<file path="config.mk">
export PLATFORM = asap7
export DESIGN_NAME = fetch_sequencer
export DESIGN_NICKNAME = d
export VERILOG_FILES = /design/src/rtl/fetch_sequencer.sv
export SDC_FILE = /design/constraint.sdc
export NUM_CORES = 1
export LEC_CHECK = 0
export BUFFER_PORTS_ARGS = -buffer_cell BUFx3_ASAP7_75t_R
export CAP_MARGIN = 20
export CORE_AREA = 1 1 11.2 11.4
export CORNER = WC
export DETAILED_ROUTE_END_ITERATION = 10
export DIE_AREA = 0 0 12.2 12.4
export PLACE_DENSITY = 0.75
export SYNTH_ARGS = -nofsm -noshare
export SYNTH_HDL_FRONTEND = slang
export SYNTH_SLANG_ARGS = --single-unit
</file>
<file path="constraint.sdc">
# times in ps, capacitances in fF
create_clock -name clk -period 1010 [get_ports clk]
set_clock_uncertainty 5 [all_clocks]
set_input_delay 50.5 -clock clk [delete_from_list [all_inputs] [get_ports clk]]
set_output_delay 50.5 -clock clk [all_outputs]
set_load 2 [all_outputs]
</file>
<file path="src/rtl/fetch_sequencer.sv">
// fetch_sequencer: owns the PC, runs the instruction-fetch handshake and selects the next PC
// (sequential, relative branch, call/return through a return-address stack) with stall hold.
module fetch_sequencer #(
    parameter int                ADDR_W      = 8,
    parameter int                STACK_DEPTH = 4,
    parameter logic [ADDR_W-1:0] RESET_PC    = '0
) (
    input  logic                             clk,
    input  logic                             rst_n,
    output logic                             fetch_req,
    output logic [ADDR_W-1:0]                fetch_addr,
    input  logic                             fetch_ack,
    output logic                             instr_valid,
    input  logic [1:0]                       op,
    input  logic                             branch_taken,
    input  logic [ADDR_W-1:0]                jump_offset,
    input  logic                             stall,
    output logic [ADDR_W-1:0]                pc,
    output logic [$clog2(STACK_DEPTH):0]     sp,
    output logic                             fault
);
    localparam int IDX_W = $clog2(STACK_DEPTH);
    localparam int SP_W  = IDX_W + 1;
    localparam logic [1:0] OP_BRANCH = 2'b01, OP_CALL = 2'b10, OP_RET = 2'b11;

    typedef enum logic [1:0] {S_FETCH, S_STALL, S_FAULT} state_t;

    state_t            r_state;
    logic [ADDR_W-1:0] r_pc;
    logic [SP_W-1:0]   r_sp;
    logic              r_fault;
    logic [ADDR_W-1:0] r_stack [STACK_DEPTH];
    logic [1:0]        r_hold_op;
    logic              r_hold_taken;
    logic [ADDR_W-1:0] r_hold_off;

    logic [1:0]        w_op;
    logic              w_taken;
    logic [ADDR_W-1:0] w_off, w_seq, w_tgt, w_top, w_next;
    logic [SP_W-1:0]   w_sp_m1;
    logic              w_capture, w_apply, w_ovf, w_unf;

    assign fetch_req   = r_state == S_FETCH;
    assign fetch_addr  = r_pc;
    assign pc          = r_pc;
    assign sp          = r_sp;
    assign fault       = r_fault;
    assign instr_valid = fetch_req & fetch_ack;

    // Leaving STALL replays the instruction captured in the hold registers.
    always_comb begin
        w_op      = r_state == S_STALL ? r_hold_op    : op;
        w_taken   = r_state == S_STALL ? r_hold_taken : branch_taken;
        w_off     = r_state == S_STALL ? r_hold_off   : jump_offset;
        w_seq     = r_pc + 1'b1;
        w_tgt     = w_seq + w_off;
        w_sp_m1   = r_sp - 1'b1;
        w_top     = r_stack[w_sp_m1[IDX_W-1:0]];
        w_next    = w_op == OP_RET ? w_top :
                    (w_op == OP_CALL || (w_op == OP_BRANCH && w_taken)) ? w_tgt : w_seq;
        w_capture = instr_valid && stall;
        w_apply   = !stall && (instr_valid || r_state == S_STALL);
        w_ovf     = w_op == OP_CALL && r_sp == SP_W'(STACK_DEPTH);
        w_unf     = w_op == OP_RET && r_sp == '0;
    end

    always_ff @(posedge clk or negedge rst_n) begin
        if (!rst_n) begin
            r_state      <= S_FETCH;
            r_pc         <= RESET_PC;
            r_sp         <= '0;
            r_fault      <= 1'b0;
            r_hold_op    <= '0;
            r_hold_taken <= 1'b0;
            r_hold_off   <= '0;
            for (int i = 0; i < STACK_DEPTH; i++) r_stack[i] <= '0;
        end else if (w_capture) begin
            r_hold_op    <= op;
            r_hold_taken <= branch_taken;
            r_hold_off   <= jump_offset;
            r_state      <= S_STALL;
        end else if (w_apply) begin
            if (w_ovf || w_unf) begin
                r_fault <= 1'b1;
                r_state <= S_FAULT;
            end else begin
                r_pc    <= w_next;
                r_state <= S_FETCH;
                if (w_op == OP_CALL) begin
                    r_stack[r_sp[IDX_W-1:0]] <= w_seq;
                    r_sp <= r_sp + 1'b1;
                end else if (w_op == OP_RET) begin
                    r_sp <= w_sp_m1;
                end
            end
        end
    end
endmodule

</file>
Word-level counts from Yosys, hierarchy flattened. Cells that the tools add are included.

Output and inout port bits: 22. Register bits after elaboration: 57. Logic and storage cells: 62. Input bits: 15.

Bitwise gates (word level): 5. Reduce and logical (&&, ||, !) cells: 18. Order comparisons: 3. Mux-type cells: 16. $add $sub $neg: 4. Equality and inequality tests: 5.

Operator list (number): two-way mux 8 bit (6); bitwise mux 32 bit (1); binary-select mux 8 bit (select 2 bit) (1); demux 8 bit (select 2 bit) (1); adder 8 x 1 -> 8 bit, second input constant (1); adder 8 bit (1); two-way mux 2 bit (4); AND reduction 4 bit (2); >= comparator 3 bit, second input constant (2); logical AND 1 bit (6); two-way mux 3 bit (2); inverter 2 -> 3 bit (2); AND reduction 3 bit (2); equality test 2 x 1 -> 1 bit, second input constant (2); equality test 2 bit, second input constant (2); nonzero test 2 bit (2); adder 3 x 1 -> 3 bit, second input constant (1); equality test 3 bit, second input constant (1); logical NOT 3 bit (1); logical OR 1 bit (3); < comparator 3 x 1 -> 1 bit, second input constant (1); subtractor 3 x 1 -> 3 bit, second input constant (1); logical NOT 2 bit (1); inverter 1 bit (2); other kinds (3) (3).

Longest topological paths before layout. Gate-level depths: netlist of run 1.

Word-level depth: 8. Mapped depth: 14. Mapped depth without buffers: 13.

Worst setup path before layout of run 1. Ideal clock, no wire load.

Path type: reg-to-reg. Start: register r_state[0]. End: register r_pc[5], in the netlist fetch_addr[5]. Data arrival time: 678.6 ps. Slack: 291.1 ps. Period minus slack after synthesis: 718.9 ps. Cell stages (with the launch flop): 15. Cells stage by stage: DFFASRHQNx1 INVx1 BUFx2 NAND2x1 NOR2x1 AO21x1 AND2x2 FAx1 INVx1 FAx1 AO31x2 AO21x1 AND4x1 OR5x1 AND3x1.

Longest elaborated chain between the ends: 7. Elaborated cells on any way between the ends: 23. Those cells by class: add/sub (1); eq/ne (4); mux (5); bitwise (3); reduce/logical (10).

RTL lines: from (decl) (RTL line 28) `state_t r_state;`; from (signal assigned) (RTL line 69) `r_state <= S_FETCH;`; from (signal assigned) (RTL line 81) `r_state <= S_STALL;`; from (signal assigned) (RTL line 85) `r_state <= S_FAULT;`; branches (longest 7 deep; another with adder 8 bit); to (signal assigned) (RTL line 87) `r_pc <= w_next;`; to (decl) (RTL line 29) `logic [ADDR_W-1:0] r_pc;`.

Parallel ways; which one is timed is not known. A chain may end at the register's enable or synchronous reset.

Final worst setup path of run 1. Ends and elaborated chain as after synthesis.

==> results of run 1 <==
==> power by group <==
| part | leakage [nW] | internal, mW | total (mW) | switching, mW |
|---|---|---|---|---|
| combinational | 557 | 0.00454 | 0.0112 | 0.00613 |
| sequential | 146 | 0.0379 | 0.0380 | 0 |
| clock | 27.1 | 0.0197 | 0.0396 | 0.0199 |
| total | 731 | 0.0621 | 0.0888 | 0.0260 |
==> metrics by stage <==
stage / worst slack (ps) / std cells / area, sq um / utilization, % / power (mW)
after floorplan: 291.1 / 472 / 58.16 / - / 0.04636
after global placement: 186.8 / 552 / 61.02 / 58.58 / 0.04901
after detailed placement: 166.6 / 552 / 61.02 / 58.58 / 0.04906
after CTS: 161.0 / 592 / 64.41 / 61.84 / 0.08891
after global routing: 123.7 / 594 / 64.56 / 61.98 / 0.09169
final: 154.6 / 594 / 64.56 / 61.98 / 0.08882
==> state kept, by name, summed over array words and instances (netlist names) <==
register,flops
fetch_addr,8
sp,3
r_hold_taken,1
r_hold_op,2
r_stack,32
r_state,2
r_hold_off,8
fault,1
==> per-layer routing <==
layer	up-vias	GRT usage [%]	wire length [microns]
M5	0	3.376	30
M2	2285	22.38	432
M4	33	2.132	99
M6	0	0	0
M3	232	19.14	563
M1	1551	-	-
M7	-	0	0
==> cell type report <==
cell class	count	area (sq um)
fill	574	39.60
tap	76	2.216
clock inverter	3	0.2333
sequential	57	21.61
clock buffer	13	1.414
multi-input combinational	284	29.63
tie	57	2.493
timing repair buffer	64	5.190
inverter	40	1.779
==> timing repair <==
action,in CTS,in global routing
resized for setup,0,0
hold buffers,24,2
endpoints found under the hold margin,40,2
setup buffers,0,0
==> cell families (layout without fill, tap and decap cells) <==
family / after synthesis / after routing / share of synthesized area [%]
AOI/OAI and AO/OA: 125 / 125 / 24.73
adders and majority gates: 2 / 2 / 0.7328
buffers and inverters: 74 / 120 / 7.956
other: 1 / 57 / 0.07851
xor gates and xnor gates: 15 / 15 / 4.318
and+or+nand+nor: 142 / 142 / 23.40
DFF: 57 / 57 / 38.79
==> worst max-delay path, stage by stage, from the launching register on <==
cell and delay (ps):
DFFASRHQNx1 153, INVx1 97, NAND2x1 87, NOR2x1 31, AO21x1 47, AND2x2 38, FAx1 31, INVx1 42
FAx1 60, AO31x2 59, AO21x1 44, AND4x1 57, OR5x1 39, AND3x1 37
==> cell usage after synthesis (4+ instances only) <==
cell type / instances / area (sq um)
OR2x2: 7 / 0.6124
XNOR2x2: 12 / 1.925
AND2x2: 23 / 2.012
OAI21x1: 9 / 1.050
AO21x1: 52 / 4.549
DFFASRHQNx1: 57 / 21.61
OR5x1: 4 / 0.4666
AND4x1: 8 / 0.8165
NAND2x1: 35 / 3.062
AOI21x1: 4 / 0.4666
OA21x2: 21 / 2.143
OA211x2: 22 / 2.566
BUFx2: 30 / 2.187
INVx1: 38 / 1.662
AOI211x1: 4 / 0.6998
NOR2x1: 29 / 2.537
AND3x1: 15 / 1.312
OR3x1: 9 / 0.7873
OR4x1: 7 / 0.7144
==> path summary, 6_finish.rpt <==
kind / from / endpoint / slack, ps / depth (start not counted)
setup reg to reg: r_state[0] / fetch_addr[5] / 155 / 13
min in group asynchronous: rst_n / r_stack[27] / 18 / 3
setup / recovery: r_state[0] / fetch_addr[5] / 155 / 13
hold / removal: fetch_ack / r_state[0] / 12 / 3
max in group asynchronous: rst_n / r_hold_off[2] / 920 / 3
hold reg to reg: fault / fault / 75 / 1
==> flow_summary.toml, run 1 <==
[place]
gp_congestion = 0.5622
dp_hpwl_microns = 813.5
port_buffers = 36

[power]
ir_drop_uv = 586.5
power_per_cell_area_nw_per_um2 = 1376
power.leakage_nw = 730.8

[floorplan]
rows = 38
start_util_pct = 53.49
ios = 37
die_h_microns = 12.40
die_area_sq_um = 151.3
die_w_microns = 12.20
coreArea_sq_um = 104.2

[worst_setup_path]
path_class = "register to register"
critPathLaunchType = "register"
crit_arrival_ps = 920
end_kind = "register"
path_max_fanout = 13
required_ps = 1075

[final_layout]
mostFrequentLayoutCells = "DFFASRHQNx1 (57), TIEHIx1 (57), AO21x1 (52), INVx1 (38), BUFx2 (37)"
antenna_cells = 0
syn2layout_area_growth_pct = 15.89
drive_above_1_share_pct = 33.98
layout.nets = 530

[timing]
whs_ps = 11.84
tns_ps = 0
setup_viol = 0
worstMarginPinSlew_ps = 220.3
rsz0062_at_grt = "no"
relSlewSlack_pct = 31.16
fmax_ghz = 1.169
hold_viol = 0
fin_crit_ps = 855.4
slew_viol_final = 0
min_period_over_period_pct = 84.69

[logic_synthesis]
synth_cells = 416
synth_seq_cells = 57
syn_area_sq_um = 55.71
yosysSeqAreaShare_pct = 38.79
synth_cell_types = 35
avgSynthCellArea_sq_um = 0.1339
synth_ff_type = "DFFASRHQNx1"
async_reset_ff_share_pct = 100.0
ys_warn_count = 1

[cts]
clock-sinks = 57
clock_latency_ps = 97
h-tree-depth = 3
clockBufferDepth = 2
cts_root_buf = "BUFx2"
cts_tree = "built"
cts_buffers = 9
clkTransAtPathRegs_ps = 45

[worst_hold_path]
worstHoldPathType = "input port to register"

[route]
dr.pass1.iters = 4
viasPerCell = 6.904
via_count = 4101
initialDrtViolationCount = 103
drc = 0
ant_nets = 0
drt-total-wl_mm = 1.126
avgRoutedWirePerCell_microns = 1.896

[grt]
grt_pass1_wl_mm = 1.841
grt-ovfl-total = 0
grt_usage_pct = 9.579
grt_pass1_vias = 3815
grt_max_degree = 36

[job]
drv_cap = 0

[run_status]
run_status = "finished, final reports clean"
Note: power is estimated with default switching activity, not from simulation.
==> run 2: changes to the inputs <==
==> constraint.sdc (replaced) <==
# times in ps, capacitances in fF
create_clock -name clk -period 870 [get_ports clk]
set_clock_uncertainty 5 [all_clocks]
set_input_delay 43.5 -clock clk [delete_from_list [all_inputs] [get_ports clk]]
set_output_delay 43.5 -clock clk [all_outputs]
set_load 2 [all_outputs]
==> run 2 against run 1 <==
Net effect:
- sequential share of layout area hardly changed
- highest routed layer unchanged
- non-clock buffer count is 3 higher
- routed wire length is 2.2% lower
- largest power group is now registers
- global-route usage is 0.42 points lower
- final cell count is 0.51% higher
- setup slack worse by 29 ps
- critical path type unchanged
- critical endpoint unchanged
==> flow_summary.toml, run 2 (same netlist as run 1, synthesis figures left out) <==
[run_status]
run_status = "finished, final reports clean"

[cts]
clock-sinks = 57
cts_setup_buffers = 0
cts_root_buf = "BUFx2"
cts_buffers = 9
clockBufferDepth = 2
cts_resized = 0
clock_latency_ps = 95
h-tree-depth = 3
postCtsHoldBufs = 26
clkTransAtPathRegs_ps = 49
cts_tree = "built"

[floorplan]
die_w_microns = 12.20
start_util_pct = 53.49
die_area_sq_um = 151.3
rows = 38
ios = 37
coreArea_sq_um = 104.2
die_h_microns = 12.40

[timing]
fmax_ghz = 1.343
hold_viol = 0
setup_viol = 0
relSlewSlack_pct = 30.65
worst_slack_ps = 125.4
fin_crit_ps = 744.6
rsz0062_at_grt = "no"
min_period_over_period_pct = 85.58
worstMarginPinSlew_ps = 221.9
tns_ps = 0
slew_viol_final = 0

[final_layout]
fill_cells = 565
final_cells = 597
largest_reg_flops = 32
ff_latch_area_sq_um = 21.61
layout.nets = 533
syn2layout_area_growth_pct = 15.99
drive_above_1_share_pct = 34.36
largest_register = "r_stack"
final_util_pct = 62.04
multi_input_area_sq_um = 29.63
mostFrequentLayoutCells = "DFFASRHQNx1 (57), TIEHIx1 (57), AO21x1 (52), BUFx2 (40), INVx1 (38)"
antenna_cells = 0

[worst_setup_path]
end_kind = "register"
critPathLaunchType = "register"
required_ps = 933
path_max_fanout = 13
crit_arrival_ps = 807
path_class = "register to register"

[power]
total_power_uw = 99.14
power_per_cell_area_nw_per_um2 = 1534
ir_drop_uv = 964.4
power.leakage_nw = 731.4

[grt]
grt_pass1_wl_mm = 1.779
grt_pass1_vias = 3693
grt-ovfl-total = 0
grt_max_degree = 33
grt_usage_pct = 9.161

[place]
gp_congestion = 0.5564
place_ws_ps = 133.1
port_buffers = 36
placed_cells = 554
dp_hpwl_microns = 808.4

[route]
viasPerCell = 6.946
drt-total-wl_mm = 1.101
dr.pass1.iters = 4
drc = 0
ant_nets = 0
avgRoutedWirePerCell_microns = 1.844
via_count = 4147
initialDrtViolationCount = 103

[job]
drv_cap = 0

[worst_hold_path]
worstHoldPathType = "input port to asynchronous set/reset pin"
==> run 2: cell count changes in the layout (fill, tap and decap cells not counted), sizes merged <==
cell | previous run | this run
INV | 43 | 44
BUF | 77 | 79
==> run 2: path summary, 6_finish.rpt <==
kind	startpoint	endpoint	slack, ps	cells past startpoint
max	r_state[0]	fetch_addr[5]	125	13
min	rst_n	r_stack[10]	7	3
max reg2reg	r_state[0]	fetch_addr[5]	125	13
min reg2reg	fault	fault	75	1
max in group asynchronous	rst_n	fetch_addr[0]	774	3
min in group clk	jump_offset[2]	r_hold_off[2]	19	4
==> run 2: cell type report <==
cell class | count | share of cell area [%]
multi-input cells | 284 | 45.85
flip-flops and latches | 57 | 33.44
repair buffers | 67 | 8.371
tie cells | 57 | 3.858
well taps | 76 | 3.430
inverters | 40 | 2.753
clock buffers | 12 | 1.828
clock inverters | 4 | 0.4738
==> run 2: worst max-delay path: stages, from the launching register on <==
cell	delay, ps
DFFASRHQNx1	95
INVx1	56
NAND2x1	78
NOR2x1	31
AO21x1	46
AND2x2	38
FAx1	30
INVx1	42
FAx1	61
AO31x2	60
AO21x1	44
AND4x1	58
OR5x1	38
AND3x1	36
==> run 2: power by group <==
part	switching (mW)	total (mW)	internal, mW
combinational	0.00712	0.0130	0.00531
sequential	0	0.0441	0.0439
clock	0.0233	0.0421	0.0188
total	0.0304	0.0991	0.0680
==> run 2: per-layer routing <==
layer,vias up,routed length (microns),share of wire [%],global-route usage [%]
M4,34,120,11,2.737
M2,2272,406,37,21.21
M7,-,0,0,0
M5,0,24,2.2,2.435
M3,284,549,50,18.53
M6,0,0,0,0
M1,1557,-,-,-
==> run 2: per-stage QoR <==
| stage | instance area [sq um] | hold slack, ps |
|---|---|---|
| detailed placement | 61.16 | 60.60 |
| finish | 64.62 | 6.765 |
| global route | 64.62 | 4.185 |
| floorplan | 58.16 | 10.25 |
| global placement | 61.16 | 60.15 |
| CTS | 64.55 | 1.998 |
==> run 3: changes to the inputs <==
--- a/config.mk
+++ b/config.mk
@@ -7,11 +7,13 @@
 export LEC_CHECK = 0
 export BUFFER_PORTS_ARGS = -buffer_cell BUFx3_ASAP7_75t_R
 export CAP_MARGIN = 20
-export CORE_AREA = 1 1 11.2 11.4
+export CELL_PAD_IN_SITES_DETAIL_PLACEMENT = 1
+export CELL_PAD_IN_SITES_GLOBAL_PLACEMENT = 1
+export CORE_AREA = 1 1 11.9 12.1
 export CORNER = WC
 export DETAILED_ROUTE_END_ITERATION = 10
-export DIE_AREA = 0 0 12.2 12.4
-export PLACE_DENSITY = 0.75
+export DIE_AREA = 0 0 12.9 13.1
+export PLACE_DENSITY_LB_ADDON = 0.1
 export SYNTH_ARGS = -nofsm -noshare
 export SYNTH_HDL_FRONTEND = slang
 export SYNTH_SLANG_ARGS = --single-unit
==> run 3 against run 2 <==
Net effect:
- utilization down 6.6 points
- clock power up 30%
- final cell count unchanged
- setup slack better by 64 ps
- critical endpoint unchanged
- highest routed layer unchanged
==> flow_summary.toml, run 3 (same netlist as run 1, synthesis figures left out) <==
[grt]
grt_max_degree = 36
m3_usage_pct = 20.05
grt_use_m2_pct = 21.27
grt-ovfl-total = 0
m4_usage_pct = 2.440
grt_usage_pct = 9.491
grt_pass1_vias = 3942
busiest_layer = "M2"
grt_pass1_wl_mm = 1.988

[worst_hold_path]
worstHoldPathType = "input port to register"

[floorplan]
coreArea_sq_um = 117.2
die_area_sq_um = 169.0
die_w_microns = 12.90
die_h_microns = 13.10
start_util_pct = 47.52
ios = 37
rows = 40

[final_layout]
syn2layout_area_growth_pct = 16.57
antenna_cells = 0
final_util_pct = 55.40
fill_cells = 875
mostFrequentLayoutCells = "DFFASRHQNx1 (57), TIEHIx1 (57), AO21x1 (52), INVx1 (38), BUFx3 (36)"
largest_register = "r_stack"
layout.nets = 529
drive_above_1_share_pct = 33.85
largest_reg_flops = 32
design_area_sq_um = 64.94

[timing]
min_period_over_period_pct = 78.19
fmax_ghz = 1.470
slew_viol_final = 0
setup_viol = 0
hold_viol = 0
rsz0062_at_grt = "no"
tns_ps = 0
relSlewSlack_pct = 28.04
worstMarginPinSlew_ps = 230.3
fin_crit_ps = 680.2

[worst_setup_path]
crit_arrival_ps = 737
critPathTopFamily = "simple AND/OR/NAND/NOR gates"
worstPathCellList = "INVx1, NAND2x1, NOR2x1, AO21x1, AND2x2, FAx1, INVx1, FAx1, AO31x2, AO21x1, AND4x1, OR5x1, AND3x1"
path_class = "register to register"
path_max_fanout = 8
required_ps = 927
critPathLaunchType = "register"
crit_buf_inv = 2
cpPeakStageDelay_ps = 90
end_kind = "register"
cpMaxStageDelayCell = "DFFASRHQNx1"

[power]
power_per_cell_area_nw_per_um2 = 1727
power.leakage_nw = 741.5
total_power_uw = 112.2
ir_drop_uv = 1267

[place]
dpl_cell_area_sq_um = 61.35
gp_congestion = 0.5518
port_buffers = 36
dp_hpwl_microns = 894.4

[cts]
cts_setup_buffers = 0
cts_resized = 0
clockBufferDepth = 2
cts_root_buf = "BUFx4"
cts_buffers = 9
clkTransAtPathRegs_ps = 32
clock-sinks = 57
clock_latency_ps = 90
h-tree-depth = 3
cts_tree = "built"

[route]
dr.pass1.iters = 4
drt-total-wl_mm = 1.261
avgRoutedWirePerCell_microns = 2.112
ant_nets = 0
drc = 0
initialDrtViolationCount = 101
via_count = 4101
viasPerCell = 6.869

[run_status]
run_status = "finished, final reports clean"

[job]
drv_cap = 0
-- run 3: cell count changes in the layout (fill, tap and decap cells not counted), sizes merged --
| cell | before | now |
|---|---|---|
| INV | 44 | 42 |
| BUF | 79 | 77 |
-- run 3: routing by layer --
| metal | up-vias | routed length (microns) |
|---|---|---|
| M5 | 0 | 30 |
| M1 | 1549 | - |
| M6 | 0 | 0 |
| M7 | - | 0 |
| M4 | 31 | 96 |
| M2 | 2337 | 491 |
| M3 | 184 | 643 |
-- run 3: cell type report --
| cell class | count | area, sq um | share of cell area, % |
|---|---|---|---|
| tie cells | 57 | 2.493 | 3.839 |
| inverters | 40 | 1.779 | 2.739 |
| clock buffers | 14 | 1.808 | 2.784 |
| multi-input cells | 284 | 29.63 | 45.62 |
| repair buffers | 63 | 5.118 | 7.881 |
| clock inverters | 2 | 0.1750 | 0.2694 |
| well taps | 80 | 2.333 | 3.592 |
| flip-flops and latches | 57 | 21.61 | 33.27 |
-- run 3: through the flow --
step | hold WS (ps) | setup WS [ps] | std cells
3_3_place_gp | 73.11 | 201.0 | 559
2_1_floorplan | 10.25 | 151.1 | 472
4_1_cts | 0.06094 | 185.5 | 592
3_5_place_dp | 73.30 | 188.1 | 559
6_report | 6.429 | 189.8 | 597
5_1_grt | 1.337 | 152.3 | 597
-- run 3: path summary, 6_finish.rpt --
kind	start	slack, ps	endpoint	cells after the start
max	r_state[0]	190	fetch_addr[5]	13
min	op[1]	6	r_hold_op[1]	3
max reg2reg	r_state[0]	190	fetch_addr[5]	13
min reg2reg	fault	78	fault	1
max in group asynchronous	rst_n	761	r_stack[9]	3
min in group asynchronous	rst_n	28	r_stack[13]	3
-- run 3: worst reg2reg max path, delay by kind of cell, from the launching register on --
kind | cells | stage delay (ps)
AO/OA/AOI/OAI | 3 | 150
adder cells (fa/ha/maj) | 2 | 91
buffers and inverters | 2 | 64
flip-flops | 1 | 90
AND/OR/NAND/NOR | 6 | 254
-- run 3: what timing repair did --
action / in CTS / in global routing
hold buffers: 17 / 5
endpoints found under the setup margin: 0 / 0
endpoints found under the hold margin: 45 / 5
-- run 3: report_power, final --
part | switching [mW] | internal (mW)
combinational | 0.00725 | 0.00510
clock | 0.0236 | 0.0313
sequential | 0 | 0.0442
total | 0.0309 | 0.0806
